`src/rtl/fifo_qspi_pkg.sv`:
```
// Shared types and constants for the quad-SPI FIFO read-side serializer.
//   state_e        : serializer FSM states
//   NIB_W          : bits per quad-SPI beat
//   DEF_DATAWIDTH  : default FIFO word width
//   NIBS_PER_WORD  : nibbles per default-width word
//   NCNT_W         : nibble counter width for the default word
package fifo_qspi_pkg;

  localparam int unsigned NIB_W         = 4;
  localparam int unsigned DEF_DATAWIDTH = 64;
  localparam int unsigned NIBS_PER_WORD = DEF_DATAWIDTH / NIB_W;
  localparam int unsigned NCNT_W        = $clog2(NIBS_PER_WORD);

  typedef enum logic [1:0] {
    StIdle,
    StLoad,
    StShift,
    StEnd
  } state_e;

endpackage

```
`src/rtl/fifo_qspi_tx.sv`:
```
// Read-side FIFO consumer: pops DATAWIDTH-bit words (first-word-fall-through) and
// serializes them MSB nibble first onto a quad-SPI bus, one nibble per rclk.
// Ports:
//   rclk, rrstn       : clock and asynchronous active-low reset
//   start, len        : transfer request and byte count (accepted only when idle)
//   fifo_rdata        : FIFO head word, valid while fifo_rempty=0
//   fifo_rempty       : FIFO empty flag
//   fifo_ren          : pop strobe (combinational, never high while empty)
//   q_dout, q_valid   : quad data nibble and its qualifier
//   q_cs_n            : active-low chip select framing the transfer
//   busy, done        : transfer in progress / one-cycle end pulse
//   underrun          : sticky, FIFO ran dry while a nibble was owed
module fifo_qspi_tx
  import fifo_qspi_pkg::*;
#(
  parameter int unsigned DATAWIDTH = DEF_DATAWIDTH,
  parameter int unsigned LENW      = 16
) (
  input  logic                 rclk,
  input  logic                 rrstn,
  input  logic                 start,
  input  logic [LENW-1:0]      len,
  input  logic [DATAWIDTH-1:0] fifo_rdata,
  input  logic                 fifo_rempty,
  output logic                 fifo_ren,
  output logic [NIB_W-1:0]     q_dout,
  output logic                 q_valid,
  output logic                 q_cs_n,
  output logic                 busy,
  output logic                 done,
  output logic                 underrun
);

  localparam int unsigned NibsPerWord = DATAWIDTH / NIB_W;
  localparam int unsigned NcntW       = $clog2(NibsPerWord);
  localparam logic [NcntW-1:0] NcntMax = NcntW'(NibsPerWord - 1);

  state_e                 state_q, state_d;
  logic [DATAWIDTH-1:0]   shreg_q, shreg_d;
  logic [NcntW-1:0]       nib_cnt_q, nib_cnt_d;
  logic [LENW-1:0]        bytes_left_q, bytes_left_d;
  logic                   first_q, first_d;       // no word popped yet this transfer
  logic                   underrun_q, underrun_d;
  logic                   zdone_q, zdone_d;       // done pulse for a zero-length start

  logic byte_end, word_end, last_nib;

  // Nibble counter counts down from an odd value, so an even count closes a byte.
  always_comb begin
    byte_end = ~nib_cnt_q[0];
    word_end = (nib_cnt_q == '0);
    last_nib = byte_end && (bytes_left_q == LENW'(1));
  end

  assign fifo_ren = ~fifo_rempty &&
                    ((state_q == StLoad) || ((state_q == StShift) && word_end && !last_nib));

  always_comb begin
    state_d      = state_q;
    shreg_d      = shreg_q;
    nib_cnt_d    = nib_cnt_q;
    bytes_left_d = bytes_left_q;
    first_d      = first_q;
    underrun_d   = underrun_q;
    zdone_d      = 1'b0;
    unique case (state_q)
      StIdle: begin
        if (start) begin
          if (len != '0) begin
            bytes_left_d = len;
            underrun_d   = 1'b0;
            first_d      = 1'b1;
            state_d      = StLoad;
          end else begin
            zdone_d = 1'b1;
          end
        end
      end
      StLoad: begin
        if (fifo_ren) begin
          shreg_d   = fifo_rdata;
          nib_cnt_d = NcntMax;
          first_d   = 1'b0;
          state_d   = StShift;
        end else if (!first_q) begin
          underrun_d = 1'b1;
        end
      end
      StShift: begin
        shreg_d   = shreg_q << NIB_W;
        nib_cnt_d = nib_cnt_q - NcntW'(1);
        if (byte_end) bytes_left_d = bytes_left_q - LENW'(1);
        if (last_nib) begin
          state_d = StEnd;
        end else if (word_end) begin
          if (fifo_ren) begin
            // Gapless reload: next word's first nibble follows immediately.
            shreg_d   = fifo_rdata;
            nib_cnt_d = NcntMax;
          end else begin
            underrun_d = 1'b1;
            state_d    = StLoad;
          end
        end
      end
      StEnd: state_d = StIdle;
      default: state_d = StIdle;
    endcase
  end

  always_ff @(posedge rclk or negedge rrstn) begin
    if (!rrstn) begin
      state_q      <= StIdle;
      shreg_q      <= '0;
      nib_cnt_q    <= '0;
      bytes_left_q <= '0;
      first_q      <= 1'b0;
      underrun_q   <= 1'b0;
      zdone_q      <= 1'b0;
    end else begin
      state_q      <= state_d;
      shreg_q      <= shreg_d;
      nib_cnt_q    <= nib_cnt_d;
      bytes_left_q <= bytes_left_d;
      first_q      <= first_d;
      underrun_q   <= underrun_d;
      zdone_q      <= zdone_d;
    end
  end

  always_comb begin
    q_valid  = (state_q == StShift);
    q_dout   = q_valid ? shreg_q[DATAWIDTH-1 -: NIB_W] : '0;
    q_cs_n   = !((state_q == StLoad) || (state_q == StShift));
    busy     = (state_q != StIdle);
    done     = (state_q == StEnd) || zdone_q;
    underrun = underrun_q;
  end

endmodule

```
`config.mk`:
```
export PLATFORM = asap7
export DESIGN_NAME = fifo_qspi_tx
export DESIGN_NICKNAME = d
export VERILOG_FILES = /design/src/rtl/fifo_qspi_pkg.sv /design/src/rtl/fifo_qspi_tx.sv
export SDC_FILE = /design/constraint.sdc
export NUM_CORES = 1
export LEC_CHECK = 0
export BUFFER_PORTS_ARGS = -buffer_cell BUFx4_ASAP7_75t_R
export CAP_MARGIN = 25
export CORE_MARGIN = 1.2
export CORE_UTILIZATION = 45
export CORNER = WC
export CTS_BUF_LIST = BUFx16f_ASAP7_75t_R
export DETAILED_ROUTE_END_ITERATION = 7
export PLACE_DENSITY = 0.67
export SYNTH_ARGS = -nofsm -noshare
export SYNTH_HDL_FRONTEND = slang
export SYNTH_SLANG_ARGS = --single-unit
```
`constraint.sdc`:
```
# times in ps, capacitances in fF
create_clock -name rclk -period 490 [get_ports rclk]
set_clock_uncertainty 10 [all_clocks]
set_input_delay 49 -clock rclk [delete_from_list [all_inputs] [get_ports rclk]]
set_output_delay 49 -clock rclk [all_outputs]
set_load 2 [all_outputs]
```
==> metrics.md <==
| Metric | Value |
|---|---|
| Peak fanout along the critical path | `3` |
| Total power | `1.126 mW` |
| Reg clk slew, reported paths | `17 ps` |
| Synthesized area per cell | `0.1403 um2` |
| Outcome | `finished, final reports clean` |
| H-tree depth | `3` |
| Yosys cell types | `33` |
| Min Tclk post-route | `477.2 ps` |
| DP Wirelength | `1217 um` |
| Seq cells post-synth | `89` |
| Non-Filler Instances | `850` |
| Vias per inst | `7.275` |
| Buffers on Ports | `93` |
| Placement Setup Slack | `12.41 ps` |
| Ys Warns | `1` |
| Total length of routed wires | `1781 um` |
| Vias | `6184` |
| Worst-margin pin slew | `227.9 ps` |
| RSZ-0062 raised after global routing | `yes` |
| CTS tree | `built` |
| Worst IR drop on VDD | `3.504 mV` |
| Fin worst setup slack | `12.82 ps` |
| Diodes inserted | `0` |
| WL per Instance | `2.095 um` |
| Post-Syn Area | `77.61 um2` |
| Area growth syn-to-layout | `26.96%` |
| Crit path kind | `reg -> out` |
| R2r worst-path depth | `7` |
| Hold Path Cell Cnt | `3` |
| Gr ovfl total | `0` |
| IO Count | `94` |
| Power per cell area | `11430 nW/um2` |
| Mapped Cells | `553` |
| # clock sinks | `89` |
| Min-delay worst type | `in -> reg` |
| First-pass iteration count of the detailed router | `4` |
| Fill cells | `899` |
| CP required | `431 ps` |
| RD Place Congestion | `0.5650` |
| Worst skew pair latency | `69 ps` |
| Asr flop ratio synth | `100.0%` |
| DR iter-0 viols | `254` |
| DRC viols | `0` |
| Max Freq | `2096 MHz` |
| Die height | `15.53 um` |
| Total CTS buffers | `9` |
| Die Footprint | `241.2 um2` |
| Gr usage total | `8.802%` |
| Largest net degree at the start of global routing | `58` |
| Initial core utilization | `45.82%` |
| Fraction of layout cells with a size suffix above 1 | `42.71%` |
| Top FF cell, synth | `DFFASRHQNx1` |
| Final Hold Viols | `0` |
| Final hold slack | `14.90 ps` |
| Number of nets in the layout | `833` |
| Count of pins over their slew limit | `0` |
| Reg-to-Reg Start | `bytes_left_q[0]$_DFFE_PN0P_` |
| Vias in the first global route | `5728` |
| Min-delay src | `len[5]` |
| Final period utilization | `97.38%` |
| Worst-case clock buffer depth | `2` |
| Post-layout util | `58.18%` |
| Max-slew headroom | `28.79%` |
| ANT nets after route | `0` |
| Clock root buffer master | `BUFx16f` |
| Leak | `1035 nW` |
| Width of the die | `15.53 um` |
| Core region area | `169.4 um2` |
| Max-cap violations | `0` |
| Global-route wire length before repair | `2816 um` |
| WP data arrival | `418 ps` |
| CP startpoint | `bytes_left_q[0]$_DFFE_PN0P_` |
| Crit. End Element | `primary output` |
| Startpoint Class | `flop` |
| # rows | `48` |
| Setup violators final | `0` |
| Seq/Total Area, Yosys | `43.47%` |
| Placed insts | `821` |
## synth_stat cells (all sizes together), types with 8 or more instances
| master | n | area share [%] |
|---|---|---|
| DFFASRHQN | 89 | 43 |
| BUF | 52 | 5.4 |
| AOI21 | 10 | 1.5 |
| AND4 | 10 | 1.3 |
| INV | 81 | 4.6 |
| AND3 | 23 | 2.6 |
| OA211 | 8 | 1.2 |
| AO32 | 10 | 1.5 |
| OAI22 | 10 | 1.9 |
| OR4 | 8 | 1.1 |
| OA21 | 65 | 8.5 |
| AND2 | 72 | 8.1 |
| AO221 | 61 | 11 |
| AO21 | 12 | 1.4 |
## sequential cells by signal, summed over array words and instances (netlist names)
register	count
underrun	1
bytes_left_q	16
state_q	2
zdone_q	1
shreg_q	64
nib_cnt_q	4
first_q	1
## final timing paths
path	to	slack [ps]
worst min-delay path	bytes_left_q[5]$_DFFE_PN0P_	15
worst max register to register	shreg_q[12]$_DFFE_PN0P_	15
worst max-delay path	fifo_ren	13
max in group asynchronous	shreg_q[47]$_DFFE_PN0P_	300
worst min register to register	first_q$_DFFE_PN0P_	72
min in group asynchronous	shreg_q[62]$_DFFE_PN0P_	15
## layer usage
metal | GRT usage [%] | vias to the layer above | wire length [um]
M1 | - | 2273 | -
M2 | 21.18 | 3400 | 666
M3 | 16.85 | 451 | 840
M4 | 2.094 | 60 | 199
M5 | 3.086 | 0 | 74
M6 | 0 | 0 | 0
M7 | 0 | - | 0
## cells in the final DEF, fill, tap and decap left out, types with 4 or more instances in the layout
master / n
BUFx4: 94
DFFASRHQNx1: 89
TIEHIx1: 89
INVx1: 79
AND2x2: 71
OA21x2: 65
AO221x1: 61
BUFx2: 35
AND3x1: 23
AO21x1: 12
AND4x1: 10
AOI21x1: 10
OAI22x1: 10
AO32x1: 10
BUFx16f: 9
BUFx3: 9
OR4x1: 8
OA211x2: 8
BUFx6f: 8
OR3x1: 7
INVx2: 6
NOR2x1: 6
AOI22x1: 5
OAI21x1: 4
NAND2x1: 4
## timing repair
item	4_1_cts	5_1_grt
setup endpoints to repair	1	74
cloned	1	2
resized for setup	6	12
hold buffers	0	0
pin swaps	5	7
setup buffers	4	7
## power breakdown
part	internal, mW	switching, mW
combinational	0.309	0.303
clock	0.102	0.0699
sequential	0.306	0.0346
total	0.717	0.407
## critical path, cell delays in order, from the launching register on
cell	delay (ps)
DFFASRHQNx1	95
INVx1	27
BUFx3	32
AND4x1	46
AND5x2	64
OA211x2	47
INVx2	13
BUFx4f	28
## per-stage QoR
step / setup TNS (ps) / cell area [um2]
2_1_floorplan: 0 / 81.46
3_5_place_dp: 0 / 93.28
3_3_place_gp: 0 / 93.28
5_1_grt: -17.05 / 98.53
6_report: 0 / 98.53
4_1_cts: 0 / 97.29
## logic make-up (layout without fill, tap and decap cells)
| family | Yosys count | in the layout | share of synthesized area, % |
|---|---|---|---|
| other cells | 1 | 89 | 0.05636 |
| xor+xnor | 1 | 1 | 0.2067 |
| compound gates | 187 | 188 | 29.36 |
| flops | 89 | 89 | 43.47 |
| buf+inv | 133 | 245 | 9.938 |
| simple gates | 142 | 142 | 16.96 |
## cell type report
cell class | instances | area [um2] | area share (%)
Tie cell | 89 | 3.893 | 3.951
Inverter | 81 | 3.572 | 3.625
Sequential cell | 89 | 33.74 | 34.24
Tap cell | 96 | 2.799 | 2.841
Clock buffer | 9 | 2.887 | 2.930
Timing Repair Buffer | 148 | 14.48 | 14.69
Clock inverter | 7 | 0.4957 | 0.5031
Multi-Input combinational cell | 331 | 36.67 | 37.22
Power figures use the tool's default switching activity.
